<file path="config.mk">
export PLATFORM = asap7
export DESIGN_NAME = reaction_trial_sequencer_flat
export DESIGN_NICKNAME = d
export VERILOG_FILES = /design/src/rtl/reaction_trial_sequencer_if.sv /design/src/rtl/reaction_trial_sequencer.sv /design/src/flat_wrapper.sv
export SDC_FILE = /design/constraint.sdc
export NUM_CORES = 1
export LEC_CHECK = 0
export BUFFER_PORTS_ARGS = -buffer_cell BUFx4_ASAP7_75t_R
export CAP_MARGIN = 40
export CORE_MARGIN = 2
export CORE_UTILIZATION = 50
export CORNER = BC
export CTS_CLUSTER_DIAMETER = 8
export DETAILED_ROUTE_END_ITERATION = 6
export HOLD_SLACK_MARGIN = 6.0
export PLACE_DENSITY = 0.75
export SKIP_LAST_GASP = 1
export SLEW_MARGIN = 10
export SYNTH_ARGS = -nofsm -noshare
export SYNTH_HDL_FRONTEND = slang
export SYNTH_SLANG_ARGS = --single-unit
</file>
<file path="constraint.sdc">
# times in ps, capacitances in fF
create_clock -name clk -period 428 [get_ports clk]
set_input_delay 21.4 -clock clk [delete_from_list [all_inputs] [get_ports clk]]
set_output_delay 21.4 -clock clk [all_outputs]
set_load 0.5 [all_outputs]
</file>
<file path="src/rtl/reaction_trial_sequencer_if.sv">
// Bus between the trial sequencer and its external 8x16 register file.
// Writes land on the rising clock edge; reads are asynchronous.
interface reaction_trial_sequencer_if;
    logic        wr_en;
    logic [2:0]  wr_addr;
    logic [15:0] wr_data;
    logic [2:0]  rd_addr;
    logic [15:0] rd_data;

    modport master (output wr_en, output wr_addr, output wr_data, output rd_addr, input rd_data);
    modport slave  (input wr_en, input wr_addr, input wr_data, input rd_addr, output rd_data);
endinterface

</file>
<file path="src/rtl/reaction_trial_sequencer.sv">
// Stores up to eight reaction trials in a ring of register-file slots and, on request,
// sums the valid slots and divides by the count to produce the floor average.
module reaction_trial_sequencer #(
    parameter int MAX_TIME = 9999
) (
    input  logic                          clk,
    input  logic                          rst,
    input  logic                          trial_done,
    input  logic [15:0]                   trial_time,
    input  logic                          avg_req,
    input  logic                          clear,
    reaction_trial_sequencer_if.master    rf,
    output logic [3:0]                    count,
    output logic                          full,
    output logic [7:0]                    slot_onehot,
    output logic                          busy,
    output logic                          overrun,
    output logic                          avg_valid,
    output logic [13:0]                   avg_out
);
    typedef enum logic [1:0] {IDLE, SUM, DIV, DONE} state_t;

    localparam logic [15:0] MAX_CLAMP = 16'(MAX_TIME);

    state_t      state;
    state_t      state_next;
    logic [2:0]  wr_ptr;
    logic [4:0]  step;
    logic [16:0] acc;
    logic [3:0]  rem;
    logic        write_ok;
    logic [3:0]  count_after;
    logic [4:0]  count5;
    logic [4:0]  div_trial;
    logic        div_ge;
    logic [3:0]  div_rem;

    // The count as it will be after a coincident write, so a same-cycle request sees the new trial.
    always_comb begin
        write_ok    = trial_done && (state == IDLE) && !clear && !rst;
        count_after = count;
        if (write_ok && (count != 4'd8)) begin
            count_after = count + 4'd1;
        end
        count5    = {1'b0, count};
        div_trial = {rem, acc[16]};
        div_ge    = (div_trial >= count5);
        div_rem   = div_ge ? 4'(div_trial - count5) : div_trial[3:0];
    end

    always_comb begin
        state_next = state;
        case (state)
            IDLE: if (avg_req) state_next = (count_after != 4'd0) ? SUM : DONE;
            SUM:  if (step == count5 - 5'd1) state_next = DIV;
            DIV:  if (step == 5'd16) state_next = DONE;
            DONE: state_next = IDLE;
            default: state_next = IDLE;
        endcase
        if (clear) begin
            state_next = IDLE;
        end
    end

    always_ff @(posedge clk) begin
        if (rst) begin
            state <= IDLE;
        end else begin
            state <= state_next;
        end
    end

    // acc holds the running sum in SUM, then shifts into the quotient during DIV.
    always_ff @(posedge clk) begin
        if (rst) begin
            wr_ptr  <= 3'd0;
            count   <= 4'd0;
            overrun <= 1'b0;
            avg_out <= 14'd0;
            step    <= 5'd0;
            acc     <= 17'd0;
            rem     <= 4'd0;
        end else if (clear) begin
            wr_ptr  <= 3'd0;
            count   <= 4'd0;
            overrun <= 1'b0;
            avg_out <= 14'd0;
        end else begin
            if (write_ok) begin
                wr_ptr <= wr_ptr + 3'd1;
                count  <= count_after;
            end
            if (trial_done && (state != IDLE)) begin
                overrun <= 1'b1;
            end
            case (state)
                IDLE: begin
                    step <= 5'd0;
                    acc  <= 17'd0;
                    rem  <= 4'd0;
                    if (avg_req && (count_after == 4'd0)) begin
                        avg_out <= 14'd0;
                    end
                end
                SUM: begin
                    acc  <= acc + {1'b0, rf.rd_data};
                    rem  <= 4'd0;
                    step <= (step == count5 - 5'd1) ? 5'd0 : step + 5'd1;
                end
                DIV: begin
                    acc  <= {acc[15:0], div_ge};
                    rem  <= div_rem;
                    step <= step + 5'd1;
                    if (step == 5'd16) begin
                        avg_out <= {acc[12:0], div_ge};
                    end
                end
                default: begin
                end
            endcase
        end
    end

    assign rf.wr_en   = write_ok;
    assign rf.wr_addr = wr_ptr;
    assign rf.wr_data = (trial_time > MAX_CLAMP) ? MAX_CLAMP : trial_time;
    assign rf.rd_addr = (state == SUM) ? step[2:0] : 3'd0;

    assign full        = (count == 4'd8);
    assign slot_onehot = 8'd1 << wr_ptr;
    assign busy        = (state == SUM) || (state == DIV);
    assign avg_valid   = (state == DONE);
endmodule

</file>
<file path="src/flat_wrapper.sv">
// flat-port wrapper written by rule: the top's interface ports become plain ports
module reaction_trial_sequencer_flat 
#(
    parameter int MAX_TIME = 9999
)
  (clk, rst, trial_done, trial_time, avg_req, clear, count, full, slot_onehot, busy, overrun, avg_valid, avg_out, rf_wr_en, rf_wr_addr, rf_wr_data, rf_rd_addr, rf_rd_data);
  reaction_trial_sequencer_if rf_i ();
  input  logic clk;
  input  logic rst;
  input  logic trial_done;
  input  logic [15:0] trial_time;
  input  logic avg_req;
  input  logic clear;
  output logic [3:0] count;
  output logic full;
  output logic [7:0] slot_onehot;
  output logic busy;
  output logic overrun;
  output logic avg_valid;
  output logic [13:0] avg_out;
  output wire logic [$bits(rf_i.wr_en)-1:0] rf_wr_en;
  output wire logic [$bits(rf_i.wr_addr)-1:0] rf_wr_addr;
  output wire logic [$bits(rf_i.wr_data)-1:0] rf_wr_data;
  output wire logic [$bits(rf_i.rd_addr)-1:0] rf_rd_addr;
  input wire logic [$bits(rf_i.rd_data)-1:0] rf_rd_data;
  assign rf_wr_en = rf_i.wr_en;
  assign rf_wr_addr = rf_i.wr_addr;
  assign rf_wr_data = rf_i.wr_data;
  assign rf_rd_addr = rf_i.rd_addr;
  assign rf_i.rd_data = rf_rd_data;
  reaction_trial_sequencer #(.MAX_TIME(MAX_TIME)) u_core (.clk(clk), .rst(rst), .trial_done(trial_done), .trial_time(trial_time), .avg_req(avg_req), .clear(clear), .rf(rf_i), .count(count), .full(full), .slot_onehot(slot_onehot), .busy(busy), .overrun(overrun), .avg_valid(avg_valid), .avg_out(avg_out));
endmodule
</file>
==> reports/results.ini, run 1 <==
[setup_path]
slowest_stage=DFFHQNx1
crit_required_ps=463
crit_chain=INVx1 -> NAND2x1 -> INVx1 -> NOR2x1 -> OR3x1 -> AOI21x1 -> BUFx2
critPathKind=flip-flop to flip-flop
cp-start-kind=flip-flop
r2r-start=u_core.state[1]
rr_worst_depth=7
worst_setup_path_end_kind=flip-flop
r2r_end=u_core.step[0]
rrSetupSlack_ps=141
cp.arrival_ps=323
cpPeakStageDelay_ps=76
cp_common_cell=INVx1
critPathMaxFanout=18
crit_start=u_core.state[1]

[clock_network]
post-cts-setup-buffer-count=0
root_buffer=BUFx2
htree_levels=2
cts_tree=built
clk-insertion-delay-late_ps=42
ctsResizeCount=0
cts_buffers=5
cts.hold.buffers_added=3
cts_buffer_depth=2
cts_sinks=50
cts.clk_slew.worst_paths_ps=32

[power]
internal_power_mw=0.309
ir_worst_vdd_v=0.00267
combPwrFrac=0.338
pwr-share-seq=0.442
p_sw_frac=0.301
p_leak_nw=44.8
power.density_mw_per_mm2=6810
p_switching_mw=0.133
p_clk_frac=0.220

[route]
ant_nets=0
wl_per_cell_um=2.03
drcViolationCount=0
drt_iter0_drc=66
drt-vias-per-instance=7.06
wl_m3_um=603
m4_length_um=83
wl_m2_um=484
vias=4252
finalWirelength_um=1220
drt-pass1-iter-count=4

[sta]
holdWs_ps=7.69
finalSetupViolations=0
fin_ws_ps=141
finalSetupTns_ps=0
rsz0062_at_grt=no
hold_viol=0
post-route-period-util=0.671
worst_pin_slew_ps=121
max_freq_mhz=3480
fin_worst_skew_ps=4.10
drv_slew=0
slew_headroom=0.623
post-route-min-period_ps=287

[die]
initial_core_util=0.512
dieArea_um2=209
io_pins=90
die_x_um=14.4
die_h_um=14.4
core_um2=106
rows=38

[synthesis]
synth-compound-area-share=0.271
yosysSeqAreaShare=0.267
ys_types=38
synth_xor_area_frac=0.106
syn_avg_cell_area_um2=0.121
synthAdderAreaFrac=0.0366
syn_inst=450
yosysWarningCount=1
synth_comb_area_leader=compound AO/OA/AOI/OAI gates
synth_simple_gate_area_share=0.238
synth_seq_cells=50
post_synth_instance_area_um2=54.5

[run_status]
status=complete, no violations

[place]
placedInstanceArea_um2=63.8
io_buffers=87
place_worst_setup_slack_ps=149
hpwl_um=1010
gp_congestion=0.559

[worst_hold_path]
holdPathEnd=u_core.overrun
hold_start=trial_done
min_path_cells=4
hold_path.class=input port to flip-flop

[finish]
final_cell_mix=87 x BUFx4, 56 x INVx1, 50 x DFFHQNx1
area_delta_synth_final_pct=18.9
n_antenna_cell=0
multi_input_area_um2=35.5
drive_gt1_frac=0.471
n_fill_cell=599
final_area_um2=64.8
regArea_um2=14.6
final_core_util=0.609
nets=566
final_common_cell=BUFx4

[grt]
grt_max_degree=23
overflow=0
grt_pass1_wl_um=1940
grt_usage=0.0684
grt_pass1_vias=3911

[flow_run]
cap_violations=0

==> worst max-delay path: cells and delay by family (launching register included) <==
family	cells	cell delay, ps
AOI/OAI and AO/OA	1	9
buffers and inverters	3	113
DFF	1	75
and+or+nand+nor	3	79
==> sequential cells by signal, summed over array words and instances (netlist names) <==
signal	count
u_core.acc	17
u_core.rem	4
u_core.avg_out	14
u_core.rf.wr_addr	3
u_core.state	2
u_core.step	5
u_core.count	4
u_core.overrun	1
==> metrics by stage <==
stage	power, mW	std cells
after floorplan	0.318	451
after global placement	0.349	591
after detailed placement	0.350	591
after CTS	0.442	602
after global routing	0.453	602
final	0.441	602
==> cell families (layout without fill, tap and decap cells) <==
logic type                 Yosys count  in the layout
and+or+nand+nor                    143            143
AOI/OAI and AO/OA                  127            127
buffers and inverters               80            155
DFF                                 50             50
xor gates and xnor gates            36             36
adders and majority gates           13             13
other                                1              2
==> cells in the mapped netlist <==
cell type | n | share of area
BUFx2 | 18 | 0.024
NAND2x1 | 17 | 0.027
AOI21x1 | 9 | 0.019
OA22x2 | 2 | 0.0053
OA21x2 | 14 | 0.026
OA221x2 | 1 | 0.0043
NAND3x1 | 2 | 0.0059
OA31x2 | 1 | 0.0040
AO221x1 | 9 | 0.024
AOI221x1 | 1 | 0.0037
OR2x6 | 1 | 0.0032
AND3x1 | 28 | 0.045
AND2x2 | 41 | 0.066
OA211x2 | 28 | 0.060
TIELOx1 | 1 | 0.00080
AND5x1 | 2 | 0.0043
OA222x2 | 1 | 0.0032
OR3x1 | 13 | 0.021
OAI21x1 | 9 | 0.019
BUFx3 | 3 | 0.0048
DFFHQNx1 | 50 | 0.27
OR4x1 | 5 | 0.0094
BUFx6f | 2 | 0.0053
AOI22x1 | 1 | 0.0027
AOI211x1 | 7 | 0.022
INVx2 | 1 | 0.0011
MAJx2 | 9 | 0.022
XOR2x2 | 12 | 0.035
AND4x1 | 3 | 0.0056
AO21x1 | 36 | 0.058
FAx1 | 4 | 0.015
OAI22x1 | 3 | 0.0080
AO32x1 | 5 | 0.011
XNOR2x2 | 24 | 0.071
INVx1 | 56 | 0.045
OR2x2 | 14 | 0.022
NOR2x1 | 16 | 0.026
NAND2x2 | 1 | 0.0027
==> power by group through the flow <==
| stage | logic [mW] | clock network [mW] | registers, mW |
|---|---|---|---|
| floorplan | 0.121 | 0 | 0.197 |
| global placement | 0.147 | 0 | 0.202 |
| detailed placement | 0.148 | 0 | 0.202 |
| CTS | 0.149 | 0.0978 | 0.195 |
| global route | 0.155 | 0.102 | 0.196 |
| finish | 0.149 | 0.0971 | 0.195 |
==> how the worst max path moves through the flow <==
stage / end
after global routing: u_core.step[0]
final: u_core.step[0]
after floorplan: u_core.acc[0]
after detailed placement: u_core.step[4]
after CTS: u_core.step[0]
after global placement: u_core.step[4]
==> layout make-up <==
class,count,area share
inverter,57,0.0387
multi-input combinational,319,0.548
timing repair buffer,90,0.140
tie,2,0.00135
tap,76,0.0342
clock buffer,8,0.0122
sequential,50,0.225
==> layer usage <==
layer | track usage | vias up | part of all wire
M5 | 0.0162 | 0 | 0.041
M4 | 0.0200 | 56 | 0.068
M7 | 0 | - | 0
M3 | 0.147 | 233 | 0.49
M1 | - | 1686 | -
M2 | 0.147 | 2277 | 0.40
M6 | 0 | 0 | 0
No activity file was read; power rests on OpenSTA's default activity.
==> run 2: changes to the inputs <==
- clock period: 428 -> 270 ps (I/O delays scaled with it)
==> run 2 against run 1 <==
Compared with the run above: clock skew rose by 0.67 ps; via count is 1.6% higher; setup slack lost 120 ps; critical path type unchanged; critical path depth is 3 higher.
==> reports/results.ini, run 2 (same netlist as run 1, synthesis figures left out) <==
[route]
drt_iter0_drc=130  ; +97%
vias=4319  ; +1.6%
finalWirelength_um=1260  ; +3.3%
ant_nets=0  ; unchanged
wl_per_cell_um=2.05  ; +0.93%
drcViolationCount=0  ; unchanged
drt-vias-per-instance=7.01  ; -0.73%
drt-pass1-iter-count=4  ; unchanged

[sta]
hold_viol=0  ; unchanged
max_freq_mhz=3970  ; +14%
finalSetupViolations=0  ; unchanged
holdWs_ps=7.02  ; -0.669 ps
worst_pin_slew_ps=98.4  ; -22.2 ps
fin_worst_skew_ps=4.76  ; +0.666 ps
finalSetupTns_ps=0  ; unchanged
drv_slew=0  ; unchanged
post-route-period-util=0.933  ; +0.262
rsz0062_at_grt=no
fin_ws_ps=18.1  ; -123 ps
slew_headroom=0.693  ; +0.0695
post-route-min-period_ps=252  ; -35.5 ps

[place]
dp.cells=600  ; +1.5%
hpwl_um=1010  ; +0.25%
gp_congestion=0.557  ; -0.45%
place_worst_setup_slack_ps=19.2  ; -130 ps
io_buffers=87  ; unchanged

[finish]
final_common_cell=BUFx4
largestRegisters=u_core.acc (17), u_core.avg_out (14), u_core.step (5)
regMostFlops=u_core.acc
final_cell_count_no_fill=616  ; +2.3%
n_antenna_cell=0  ; unchanged
n_fill_cell=580  ; -3.2%
largest_reg_flops=17  ; unchanged
drive_gt1_frac=0.485  ; +0.0137
final_cell_mix=87 x BUFx4, 56 x INVx1, 50 x DFFHQNx1
area_delta_synth_final_pct=20.8
nets=580  ; +2.5%

[power]
power_mw=0.695  ; +57%
power.density_mw_per_mm2=10600  ; +55%
ir_worst_vdd_v=0.00374  ; +40%
p_leak_nw=46.0  ; +2.7%

[setup_path]
crit_required_ps=305  ; -159 ps
critPathMaxFanout=3  ; -15
cp-start-kind=flip-flop
worst_setup_path_end_kind=flip-flop
cp.arrival_ps=287  ; -36 ps
critPathKind=flip-flop to flip-flop

[clock_network]
post-cts-setup-buffer-count=0  ; unchanged
clk-insertion-delay-late_ps=44  ; +2 ps
cts_buffer_depth=2  ; unchanged
htree_levels=2  ; unchanged
cts.clk_slew.worst_paths_ps=37  ; +5 ps
cts_sinks=50  ; unchanged
cts_tree=built
cts_buffers=5  ; unchanged
root_buffer=BUFx2

[grt]
use_m4=0.0176  ; -0.00243
gr-usage-m2=0.162  ; +0.0145
grt_use_m3=0.147  ; unchanged
overflow=0  ; unchanged
busiest_layer=M2
grt_usage=0.0721  ; +0.00366
grt_pass1_vias=4016  ; +2.7%
grt_pass1_wl_um=2020  ; +4.4%
grt_max_degree=22  ; -4.3%

[die]
io_pins=90  ; unchanged
initial_core_util=0.512  ; unchanged
die_x_um=14.4  ; unchanged
dieArea_um2=209  ; unchanged
die_h_um=14.4  ; unchanged
core_um2=106  ; unchanged
rows=38  ; unchanged

[flow_run]
cap_violations=0  ; unchanged

[worst_hold_path]
hold_path.class=input port to flip-flop

[run_status]
status=complete, no violations

-- run 2: power by group --
group	internal (mW)	leakage, nW	total (mW)	switching (mW)
Sequential	0.294	8.18	0.306	0.0120
Clock	0.0467	0.473	0.145	0.0980
Combinational	0.134	37.3	0.244	0.110
-- run 2: worst max-delay path: stages (launching register included) --
cell	delay, ps
DFFHQNx1	43
INVx1	12
AND2x2	17
FAx1	18
MAJx2	26
OA221x2	26
NOR2x1	11
AO221x1	23
AO221x1	22
XOR2x2	25
AO32x1	17
-- run 2: cell type report --
cell class,instances,area [um2],share of cell area
Clock buffer,7,0.598,0.00908
Multi-Input combinational cell,319,35.5,0.539
Inverter,57,2.51,0.0381
Timing Repair Buffer,104,10.2,0.156
Tap cell,76,2.22,0.0337
Sequential cell,50,14.6,0.221
Tie cell,2,0.0875,0.00133
Clock inverter,1,0.102,0.00155
-- run 2: metrics by stage --
stage | utilization | instance area [um2]
3_3_place_gp | 0.607 | 64.6
6_report | 0.619 | 65.9
5_1_grt | 0.619 | 65.9
3_5_place_dp | 0.607 | 64.6
4_1_cts | 0.619 | 65.9
2_1_floorplan | - | 54.6
-- run 2: repair_timing --
| item | in CTS | in global routing |
|---|---|---|
| hold buffers | 8 | 0 |
| gates resized for setup | 0 | 0 |
| endpoints found under the hold margin | 16 | 0 |
-- run 2: final timing paths --
kind | from | end | slack [ps] | depth (start not counted)
hold reg to reg | u_core.avg_out[12] | u_core.avg_out[12] | 42 | 1
setup reg to reg | u_core.acc[0] | u_core.acc[14] | 18 | 10
setup / recovery | u_core.acc[0] | u_core.acc[14] | 18 | 10
hold / removal | rst | u_core.acc[12] | 7 | 4
-- run 2: routing by layer --
layer,wire [um],part of all wire
M4,98,0.078
M7,0,0
M2,493,0.39
M3,609,0.48
M6,0,0
M5,59,0.047
